**config.mk**
```make
export PLATFORM = asap7
export DESIGN_NAME = iopad_bank
export DESIGN_NICKNAME = d
export VERILOG_FILES = /design/src/rtl/iopad_bank.sv
export SDC_FILE = /design/constraint.sdc
export NUM_CORES = 1
export LEC_CHECK = 0
export ABC_AREA = 1
export BUFFER_PORTS_ARGS = -buffer_cell BUFx2_ASAP7_75t_R
export CORE_MARGIN = 1
export CORE_UTILIZATION = 57
export CORNER = BC
export CTS_CLUSTER_SIZE = 10
export DETAILED_ROUTE_END_ITERATION = 16
export GPL_TIMING_DRIVEN = 0
export PLACE_DENSITY = 0.82
export SETUP_SLACK_MARGIN = 50.0
export SLEW_MARGIN = 40
export SYNTH_ARGS = -nofsm -noshare
export SYNTH_HDL_FRONTEND = slang
export SYNTH_SLANG_ARGS = --single-unit
export TNS_END_PERCENT = 10
```
**constraint.sdc**
```tcl
# times in ps, capacitances in fF
create_clock -name clk -period 280 [get_ports clk]
set_input_delay 56 -clock clk [delete_from_list [all_inputs] [get_ports clk]]
set_output_delay 56 -clock clk [all_outputs]
set_load 2 [all_outputs]
```
**src/rtl/iopad_bank.sv**
```systemverilog
// GPIO pad bank: registered pad drive with push-pull/open-drain modes,
// plus a synchronised, glitch-filtered input path with edge pulses.
module iopad_bank #(
  parameter int DW       = 8,
  parameter int SYNC_STG = 2,
  parameter int FILT_W   = 4
) (
  input  logic              clk,
  input  logic              rst,
  input  logic [DW-1:0]     dout,
  input  logic [DW-1:0]     dout_en,
  input  logic [DW-1:0]     od_mode,
  input  logic [FILT_W-1:0] filt_len,
  input  logic [DW-1:0]     pad_i,
  output logic [DW-1:0]     pad_o,
  output logic [DW-1:0]     pad_oe,
  output logic [DW-1:0]     din,
  output logic [DW-1:0]     rise,
  output logic [DW-1:0]     fall
);

  logic [DW-1:0]     sync_q [SYNC_STG];
  logic [FILT_W-1:0] cnt    [DW];
  logic [FILT_W-1:0] cnt_nx [DW];
  logic [DW-1:0]     s;
  logic [DW-1:0]     din_nx;
  logic [FILT_W-1:0] thr;

  assign s   = sync_q[SYNC_STG-1];
  assign thr = filt_len - FILT_W'(1);

  // >= against N-1 lets a shortened filter length commit immediately
  always_comb begin
    din_nx = din;
    for (int i = 0; i < DW; i++) begin
      cnt_nx[i] = cnt[i];
      if (filt_len == '0) begin
        din_nx[i] = s[i];
        cnt_nx[i] = '0;
      end else if (s[i] == din[i]) begin
        cnt_nx[i] = '0;
      end else if (cnt[i] >= thr) begin
        din_nx[i] = s[i];
        cnt_nx[i] = '0;
      end else begin
        cnt_nx[i] = cnt[i] + FILT_W'(1);
      end
    end
  end

  always_ff @(posedge clk) begin
    if (rst) begin
      pad_o  <= '0;
      pad_oe <= '0;
      din    <= '0;
      rise   <= '0;
      fall   <= '0;
      for (int k = 0; k < SYNC_STG; k++) sync_q[k] <= '0;
      for (int i = 0; i < DW; i++) cnt[i] <= '0;
    end else begin
      pad_o  <= dout & ~od_mode;
      pad_oe <= dout_en & ~(od_mode & dout);
      sync_q[0] <= pad_i;
      for (int k = 1; k < SYNC_STG; k++) sync_q[k] <= sync_q[k-1];
      for (int i = 0; i < DW; i++) cnt[i] <= cnt_nx[i];
      din  <= din_nx;
      rise <= din_nx & ~din;
      fall <= ~din_nx & din;
    end
  end

endmodule

```
======== Word-level counts from Yosys, hierarchy flattened ========
Memories as Yosys holds them, arrays and structs flattened.
Cells that the tools add are included.
storage, ports and cells
  input bits .............................. 38
  memories kept ........................... 2
  output and inout bits ................... 40
  logic and storage cells ................. 113
  register bits after elaboration ......... 40
  bits in writable memories ............... 48
memory list
  memory  words  width  read ports  clocked after memory_dff  wr ports  line  RTL
  cnt     8      4      8           0                         8         23    logic [FILT_W-1:0] cnt [DW];
  sync_q  2      8      2           0                         2         22    logic [DW-1:0] sync_q [SYNC_STG];
operators by class
  muxes and demuxes ....................... 61
  bitwise gates (word level) .............. 19
  reduce and logical (&&, ||, !) cells .... 1
  add/sub/neg operators ................... 9
  $lt $le $gt $ge ......................... 8
  eq/ne operators ......................... 8
operator list
  kind                                               number
  2-to-1 mux 4 bit                                   32
  AND 8 bit                                          5
  adder 4 x 1 -> 4 bit (second input constant)       8
  >= comparator 4 bit                                8
  inverter 8 bit                                     4
  2-to-1 mux 1 bit                                   27
  2-to-1 mux 8 bit                                   2
  bitwise OR 1 bit                                   10
  == test 1 bit                                      8
  zero test 4 bit                                    1
  subtractor 4 x 1 -> 4 bit (second input constant)  1

======== Longest topological paths before layout ========
Gate-level depths: netlist of the first run.
  depth after elaboration ................. 7
  gate-level depth with buffers ........... 12
  gate-level depth less buffers ........... 10

======== Least setup slack after synthesis of the first run ========
No wires, ideal clock.
  kind .................................... input to register
  start ................................... in filt_len[0]
  end ..................................... reg din[1]
  arrival time ............................ 213.1 ps
  setup time .............................. 15.4 ps
  data required time ...................... 264.6 ps
  path slack .............................. 51.5 ps
  path buffers ............................ 1
  stages on the path ...................... 11
  cell sequence ........................... BUFx12f > NOR2x2 > NAND2x2 > NAND2x2 > INVx3 > NAND2x1 > NAND2x1 > AOI21x1 > NAND2x2 > AND2x4 > NOR2x2
on the way
  cells in the longest elaborated chain, start to end .. 5
  elaborated cells between the ends (all ways) .. 6
  those cells by class .................... add/sub (1); order compare (1); mux (3); reduce/logical (1)
RTL lines
  item                       line  RTL
  start, declared            13    input logic [FILT_W-1:0] filt_len,
  subtractor 4 x 1 -> 4 bit  30    assign thr = filt_len - FILT_W'(1);
  >= comparator 4 bit        42    end else if (cnt[i] >= thr) begin
  2-to-1 mux 1 bit           42
  2-to-1 mux 1 bit           40    end else if (s[i] == din[i]) begin
  2-to-1 mux 1 bit (*)       37    if (filt_len == '0) begin
  end signal, assigned       66    din <= din_nx;
  end, declared              17    output logic [DW-1:0] din,
Mark *: on every way between the ends. The rest lies on a longest branch, timed or not.
A chain may end at the register's enable or synchronous reset.

======== Final worst setup path of the first run ========
  start ................................... in filt_len[1]
  end ..................................... reg din[1]
The elaborated chain is that of the path after synthesis.

==> flow_summary.yaml, run 1 <==
status:
  status: "finished clean"
run:
  cap_violations: 0
worst_setup_path:
  crit_family: "simple AND/OR/NAND/NOR gates"
  path_buf_inv: 3
  worst_setup_path_end_kind: "flip-flop"
  slowest_stage: "NAND2x2"
  cp_cell_sequence: "BUFx2, BUFx3, OAI21x1, NAND2x2, INVx3, NAND2x1, NAND2x1, AOI21x1, NAND2x2, AND2x4, NOR2x2"
  crit_path_start_kind: "input pin"
  slowest_delay_ps: 31
  cp.arrival_ps: 246
  crit_type: "in -> reg"
  required_ps: 319
  critPathMaxFanout: 10
synth:
  yosys-top-cells-area: "DFFHQNx1 (42%), NOR2x1 (7.2%), INVx1 (6.6%), AND2x2 (6.1%), NAND2x1 (6.1%)"
  yosys-top-cells-count: "INVx1 (91), DFFHQNx1 (88), NOR2x1 (50), AND2x2 (42), NAND2x1 (42)"
  synth_top_area_share_pct: 42.5
  ys_ff_latch: 88
  syn_nets: 511
  synth.distinct_cells: 26
  synth_top_flop_cell: "DFFHQNx1"
  synth.avg_cell_area_sq_um: 0.128
  synth_seq_area_share_pct: 42.5
  yosysWarnings: 1
  synth_area_leader_cell: "DFFHQNx1"
  synth_cells: 473
  netlist_area_sq_um: 60.4
  yosysMostFrequentCell: "INVx1"
  ys_async_sr_fraction_pct: 0
clocking:
  cts-resized-gates: 0
  clockBufferDepth: 2
  clkTransAtPathRegs_ps: 35
  clkLatencyLatePin_ps: 50
  postCtsSetupBuffers: 0
  hold_buffers: 0
  h-tree-depth: 3
  cts.sinks: 88
  cts_tree: "built"
  cts_buffers: 9
  root_buffer: "BUFx2"
timing:
  clock_skew_ps: 5.18
  min_period_ps: 207
  fmax_mhz: 4840
  setup-tns-final_ps: 0
  slew_headroom_pct: 79.3
  rsz0062_at_grt: "no"
  worst_pin_slew_ps: 66.3
  setup_viol: 0
  slew_violations: 0
  hold_violations: 0
  finalCritPeriodShare_pct: 73.9
route:
  ant_nets: 0
  drt_first_pass_iters: 3
  routed_wl_um: 947
  via_count: 3777
  drc: 0
  drt_iter0_drc: 62
  avgRoutedWirePerCell_um: 1.48
  avgViaCountPerCell: 5.92
finish:
  area_growth_pct: 15.8
  num_antenna_cells: 0
  drive_gt1_share_pct: 35.3
  multi_input_area_sq_um: 29.5
  fill_cells: 570
  seqCellArea_sq_um: 25.7
  layout.nets: 597
floorplanning:
  fp.coreArea_sq_um: 102
  start_util_pct: 58.9
  dieArea_sq_um: 151
  ios: 78
  rows: 37
  die_h_um: 12.3
  dieWidth_um: 12.3
grt:
  grt_pass1_wl_um: 1630
  grt_pass1_vias: 3830
  grt_max_degree: 17
  grt_usage_pct: 8.23
  grt.overflow.total: 0
hold_path:
  hp-class: "in -> reg"
power:
  power_density_mw_per_mm2: 12300
  power_mw: 0.860
  leakage_nw: 42.3
  ir_drop_v: 0.00402
placement:
  dp_hpwl_um: 765
  gp_congestion: 0.546
  io_buffer_count: 75
-- flip-flops by register name, summed over array words and instances (netlist names) --
signal and flops:
pad_oe 8, sync_q 16, fall 8, pad_o 8
cnt 32, rise 8, din 8
-- final timing paths --
path | startpoint | to | slack, ps | depth (start not counted)
worst max-delay path | filt_len[1] | din[1] | 73 | 11
worst min-delay path | pad_i[1] | sync_q[0][1] | 15 | 2
worst max register to register | cnt[1][12] | cnt[1][14] | 93 | 8
worst min register to register | sync_q[0][5] | sync_q[0][13] | 31 | 1
-- where the power goes --
part	switching, mW	internal, mW	total, mW
registers	0.00826	0.484	0.492
logic	0.0693	0.0532	0.123
clock network	0.181	0.0636	0.245
total	0.259	0.601	0.860
-- cells by family after synthesis --
kind of cell	synth area share, %
flops	42.5
simple gates	30.8
buf+inv	8.69
xor+xnor	4.78
compound gates	13.3
-- per-stage QoR --
step	hold WS [ps]	instances	cell area, sq um	setup WS, ps	utilization, %
after global routing	10.3	638	69.9	66.6	68.2
after CTS	13.2	638	69.9	73.4	68.2
final	14.5	638	69.9	73.2	68.2
after floorplan	32.8	473	60.4	51.5	-
after global placement	32.9	622	68.0	19.3	66.4
after detailed placement	33.1	622	68.0	18.8	66.4
-- layer usage --
metal	track usage, %	part of all wire (%)	vias up	routed length [um]
M1	-	-	1611	-
M2	17.5	39	1948	367
M3	16.4	48	160	451
M4	3.54	8.0	58	76
M5	2.94	5.5	0	52
M6	0	0	0	0
M7	0	0	-	0
-- area by class of cell --
class / count / area share (%)
plain buffers: 10 / 1.46
clock buffers: 9 / 0.938
multi-input cells: 281 / 42.2
clock inverters: 7 / 1.79
inverters: 94 / 6.05
repair buffers: 75 / 7.82
well taps: 74 / 3.09
flip-flops and latches: 88 / 36.7
-- cells in the final DEF, fill, tap and decap left out --
cell	Yosys	final
INVx1	91	91
BUFx2	6	90
DFFHQNx1	88	88
NOR2x1	50	50
AND2x2	42	42
NAND2x1	42	42
AOI21x1	30	30
OAI21x1	29	29
AND3x1	28	28
XOR2x2	14	14
AND3x2	9	9
OA211x2	8	8
NAND2x2	7	7
NAND3x1	7	7
INVx3	1	5
XNOR2x2	4	4
NOR2x2	3	3
AND2x4	3	3
CKINVDCx5p33	0	3
BUFx3	2	2
OR2x2	2	2
OA21x2	2	2
BUFx12f	1	1
NAND3x2	1	1
INVx6	1	1
BUFx6f	1	1
INVx2	1	1
No activity file was read; power rests on OpenSTA's default activity.
==> run 2, diff against run 1 <==
--- a/config.mk
+++ b/config.mk
@@ -5,15 +5,15 @@
 export SDC_FILE = /design/constraint.sdc
 export NUM_CORES = 1
 export LEC_CHECK = 0
-export ABC_AREA = 1
+export ABC_AREA = 0
 export BUFFER_PORTS_ARGS = -buffer_cell BUFx2_ASAP7_75t_R
 export CORE_MARGIN = 1
-export CORE_UTILIZATION = 57
+export CORE_UTILIZATION = 51
 export CORNER = BC
 export CTS_CLUSTER_SIZE = 10
 export DETAILED_ROUTE_END_ITERATION = 16
 export GPL_TIMING_DRIVEN = 0
-export PLACE_DENSITY = 0.82
+export PLACE_DENSITY = 0.78
 export SETUP_SLACK_MARGIN = 50.0
 export SLEW_MARGIN = 40
 export SYNTH_ARGS = -nofsm -noshare
==> constraint.sdc (replaced) <==
# times in ps, capacitances in fF
create_clock -name clk -period 190 [get_ports clk]
set_input_delay 38 -clock clk [delete_from_list [all_inputs] [get_ports clk]]
set_output_delay 38 -clock clk [all_outputs]
set_load 2 [all_outputs]
==> flow_summary.yaml, run 2 <==
route:
  ant_nets: 0
  wl_m4_um: 70
  drt_first_pass_iters: 3
  via_count: 3455
  avgRoutedWirePerCell_um: 1.55
  avgViaCountPerCell: 5.91
  routed_wl_um: 905
  dr_wl_m3_um: 451
  drt_iter0_drc: 84
  drc: 0
  drt-m2-wl_um: 325
clocking:
  clkTransAtPathRegs_ps: 33
  clockBufferDepth: 2
  h-tree-depth: 3
  cts.sinks: 88
  clkLatencyLatePin_ps: 49
  root_buffer: "BUFx2"
  cts_buffers: 9
  cts_tree: "built"
run:
  cap_violations: 0
synth:
  synth_cells: 386
  ys_async_sr_fraction_pct: 0
  synth.avg_cell_area_sq_um: 0.141
  yosysMostFrequentCell: "DFFHQNx1"
  netlist_area_sq_um: 54.3
  synth.distinct_cells: 31
  synth_top_flop_cell: "DFFHQNx1"
  yosys-top-cells-count: "DFFHQNx1 (88), INVx1 (58), AND3x1 (40), AND2x2 (36)"
  synth_area_leader_cell: "DFFHQNx1"
  synth_top_area_share_pct: 47.2
  yosysWarnings: 1
  yosys-top-cells-area: "DFFHQNx1 (47%), XOR2x2 (7.1%), AND3x1 (6.4%), AND2x2 (5.8%), INVx1 (4.7%)"
  synth_seq_area_share_pct: 47.2
  syn_nets: 424
  ys_ff_latch: 88
timing:
  layout_setup_ws_ps: -3.98
  slew_violations: 0
  hold_violations: 0
  clock_skew_ps: 4.78
  worst_pin_slew_ps: 44.5
  min_period_ps: 194
  setup_viol: 6
  fmax_mhz: 5160
  rsz0062_at_grt: "yes"
  slew_headroom_pct: 86.1
  finalCritPeriodShare_pct: 102
floorplanning:
  fp.coreArea_sq_um: 102
  ios: 78
  dieArea_sq_um: 152
  rows: 37
  start_util_pct: 53.0
  die_h_um: 12.3
  dieWidth_um: 12.3
grt:
  grt_pass1_vias: 3486
  grt_max_degree: 16
  grt_pass1_wl_um: 1470
  grt.overflow.total: 0
  grt_usage_pct: 7.45
worst_setup_path:
  critPathMaxFanout: 6
  crit_type: "reg -> reg"
  required_ps: 230
  crit_path_start_kind: "flip-flop"
  cp.arrival_ps: 234
  worst_setup_path_end_kind: "flip-flop"
placement:
  gp_congestion: 0.542
  dp_hpwl_um: 689
  dp.cells: 534
  io_buffer_count: 74
  dp_slack_ps: -31.0
finish:
  area_growth_pct: 24.8
  num_antenna_cells: 0
  largest_register: "cnt"
  layout.nets: 544
  final_cells: 585
  utilization_pct: 66.1
  drive_gt1_share_pct: 53.2
  largestRegisters: "cnt: 32 flops, sync_q: 16 flops"
  largest_register_ffs: 32
  layout_commonest_cell: "DFFHQNx1"
  layout_common_cells: "DFFHQNx1 (80), BUFx2 (71), INVx1 (58), BUFx3 (52), AND3x1 (38)"
status:
  violations: "setup timing"
  status: "finished, violations left"
hold_path:
  hp-class: "in -> reg"
power:
  power_mw: 1.30
  leakage_nw: 45.5
  power_density_mw_per_mm2: 19200
  ir_drop_v: 0.00990
-- run 2: changes by cell type after synthesis, sizes merged, moves of 10 or more --
cell	previous run	this run
NAND2	49	9
INV	94	58
AOI21	30	0
NOR2	53	24
OAI21	29	9
AND3	37	50
OR3	0	13
AO21	0	11
XOR2	14	25
MAJ	0	10
-- run 2: what timing repair did --
| item | CTS | global route |
|---|---|---|
| setup buffers | 9 | 3 |
| endpoints found under the setup margin | 96 | 96 |
| hold buffers | 16 | 7 |
| hold endpoints to repair | 16 | 7 |
| resized for setup | 53 | 5 |
| pin swaps | 46 | 38 |
-- run 2: cell type report --
| class | count | area [sq um] |
|---|---|---|
| inverter | 58 | 2.54 |
| timing repair buffer | 109 | 8.70 |
| fill | 471 | 34.7 |
| clock inverter | 4 | 0.598 |
| buffer | 12 | 1.60 |
| multi-input combinational | 228 | 25.1 |
| sequential | 88 | 25.8 |
| clock buffer | 12 | 1.28 |
| tap | 74 | 2.16 |
-- run 2: metal layers --
layer  track usage, %  up-vias  part of all wire, %
M6                  0        0                    0
M2               14.5     1768                   36
M4               3.12       58                  7.7
M3               15.5      146                   50
M7                  0        -                    0
M1                  -     1483                    -
M5               3.42        0                  6.5
-- run 2: final timing paths --
path                start             to  slack [ps]  depth (start not counted)
min            od_mode[5]       pad_o[5]           4                          3
max reg2reg     cnt[1][4]        fall[5]          -4                          6
max             cnt[1][4]        fall[5]          -4                          6
min reg2reg  sync_q[0][6]  sync_q[0][14]          31                          1
-- run 2: stage by stage --
step,setup TNS (ps),area (sq um),hold WS (ps)
5_1_grt,-64.0,67.8,1.70
2_1_floorplan,-81.4,54.4,32.8
3_5_place_dp,-1278,62.0,33.1
4_1_cts,-23.8,66.8,0.0796
3_3_place_gp,-1180,62.0,32.9
6_report,-16.5,67.8,3.79
-- run 2: kinds of logic after synthesis --
group	count (synthesis)	synth area share, %
buffers and inverters	70	7.41
XOR/XNOR	26	7.73
adder cells (fa/ha/maj)	10	2.42
AO/OA/AOI/OAI	48	10.7
flip-flops	88	47.2
AND/OR/NAND/NOR	144	24.5
-- run 2: where the power goes --
group	switching [mW]	internal (mW)	leakage, nW	total, mW
combinational	0.0683	0.0859	29.5	0.154
clock	0.255	0.172	1.28	0.427
sequential	0.0114	0.711	14.8	0.722
-- run 2: worst max-delay path, stage by stage (launching register included) --
cell and delay [ps]:
DFFHQNx2 56, OR3x4 35, AND3x1 14, OA221x2 23
MAJx2 24, NAND2x2 12, AND3x2 21
==> run 3, diff against run 2 <==
--- a/config.mk
+++ b/config.mk
@@ -8,14 +8,13 @@
 export ABC_AREA = 0
 export BUFFER_PORTS_ARGS = -buffer_cell BUFx2_ASAP7_75t_R
 export CORE_MARGIN = 1
-export CORE_UTILIZATION = 51
+export CORE_UTILIZATION = 56
 export CORNER = BC
 export CTS_CLUSTER_SIZE = 10
 export DETAILED_ROUTE_END_ITERATION = 16
 export GPL_TIMING_DRIVEN = 0
-export PLACE_DENSITY = 0.78
+export PLACE_DENSITY = 0.81
 export SETUP_SLACK_MARGIN = 50.0
-export SLEW_MARGIN = 40
 export SYNTH_ARGS = -nofsm -noshare
 export SYNTH_HDL_FRONTEND = slang
 export SYNTH_SLANG_ARGS = --single-unit
==> constraint.sdc (replaced) <==
# times in ps, capacitances in fF
create_clock -name clk -period 185 [get_ports clk]
set_input_delay 37 -clock clk [delete_from_list [all_inputs] [get_ports clk]]
set_output_delay 37 -clock clk [all_outputs]
set_load 2 [all_outputs]
==> flow_summary.yaml, run 3 (synthesis results as in run 2) <==
status:
  status: "finished, violations left"
  violations: "setup timing"
finish:
  largest_register: "cnt"
  layout_commonest_cell: "DFFHQNx1"
  largestRegisters: "cnt: 32 flops, sync_q: 16 flops"
  drive_gt1_share_pct: 54.1
  num_antenna_cells: 0
  final_cells: 586
  layout.nets: 547
  area_growth_pct: 24.3
  layout_common_cells: "DFFHQNx1 (80), BUFx2 (72), INVx1 (58), BUFx3 (54), AND3x1 (37)"
  largest_register_ffs: 32
worst_setup_path:
  crit_type: "reg -> reg"
  crit_path_start_kind: "flip-flop"
  cp.arrival_ps: 230
  worst_setup_path_end_kind: "flip-flop"
  critPathMaxFanout: 5
  required_ps: 225
clocking:
  h-tree-depth: 3
  clkLatencyLatePin_ps: 49
  clkTransAtPathRegs_ps: 36
  cts_buffers: 9
  clockBufferDepth: 2
  cts_tree: "built"
  cts.sinks: 88
  root_buffer: "BUFx2"
floorplanning:
  start_util_pct: 57.2
  fp.coreArea_sq_um: 95.0
  dieWidth_um: 11.8
  ios: 78
  rows: 36
  dieArea_sq_um: 140
  die_h_um: 11.8
power:
  ir_drop_v: 0.00839
  power_density_mw_per_mm2: 19700
  leakage_nw: 45.7
timing:
  rsz0062_at_grt: "yes"
  min_period_ps: 190
  finalCritPeriodShare_pct: 103
  fmax_mhz: 5260
  layout_setup_ws_ps: -5.03
  slew_violations: 0
  setup_viol: 10
  worst_pin_slew_ps: 45.8
  slew_headroom_pct: 85.7
  clock_skew_ps: 5.49
  holdWs_ps: 5.59
  setup-tns-final_ps: -41.3
  hold_violations: 0
grt:
  grt_usage_pct: 8.65
  grt.overflow.total: 0
  grt_max_degree: 16
  grt_pass1_vias: 3722
  grt_pass1_wl_um: 1560
route:
  drc: 0
  ant_nets: 0
  routed_wl_um: 944
  avgViaCountPerCell: 6.14
  avgRoutedWirePerCell_um: 1.61
  drt_iter0_drc: 57
  drt_first_pass_iters: 2
  via_count: 3600
placement:
  dp_hpwl_um: 691
  dp.cells: 532
  gp_congestion: 0.533
  io_buffer_count: 74
hold_path:
  hp-class: "in -> reg"
run:
  cap_violations: 0
## run 3: metrics by stage
step | setup WS [ps] | instance area [sq um] | util [%] | power [mW]
finish | -5.03 | 67.5 | 71.1 | 1.33
global placement | -34.4 | 61.9 | 65.2 | 0.906
CTS | -7.85 | 67.1 | 70.7 | 1.33
floorplan | -12.5 | 54.4 | - | 0.870
global route | -10.8 | 67.5 | 71.1 | 1.36
detailed placement | -34.7 | 61.9 | 65.2 | 0.908
## run 3: worst paths after layout
| kind | from | to | slack (ps) | cells past startpoint |
|---|---|---|---|---|
| worst max register to register | cnt[1][5] | fall[5] | -5 | 6 |
| worst max-delay path | cnt[1][5] | fall[5] | -5 | 6 |
| worst min-delay path | dout_en[3] | pad_oe[3] | 6 | 2 |
| worst min register to register | sync_q[0][7] | sync_q[0][15] | 29 | 1 |
## run 3: layer usage
layer / GRT usage [%] / up-vias / wire length (um)
M4: 2.85 / 62 / 62
M2: 16.5 / 1889 / 338
M7: 0 / - / 0
M6: 0 / 0 / 0
M3: 18.7 / 158 / 485
M5: 4.25 / 0 / 58
M1: - / 1491 / -
## run 3: layout make-up
type	count	area, sq um
tap	72	2.10
sequential	88	25.8
fill	432	27.5
timing repair buffer	112	8.95
clock buffer	11	1.17
clock inverter	5	0.452
multi-input combinational	228	24.9
inverter	58	2.54
buffer	12	1.60
## run 3: worst max-delay path, stage by stage, from the launching register on
cell      delay (ps)
DFFHQNx1          50
OR3x4             36
AND3x1            14
OA221x2           23
MAJx2             25
NAND2x2           12
AND3x2            21
## run 3: what timing repair did
action,in CTS,in global routing
gates resized for setup,49,8
endpoints found under the hold margin,16,0
hold buffers,24,0
pin swaps,37,37
setup buffers,13,1
gates cloned,0,0
setup endpoints to repair,96,96
## run 3: where the power goes
group	switching [mW]	internal [mW]
clock	0.262	0.165
sequential	0.0115	0.730
combinational	0.0716	0.0878
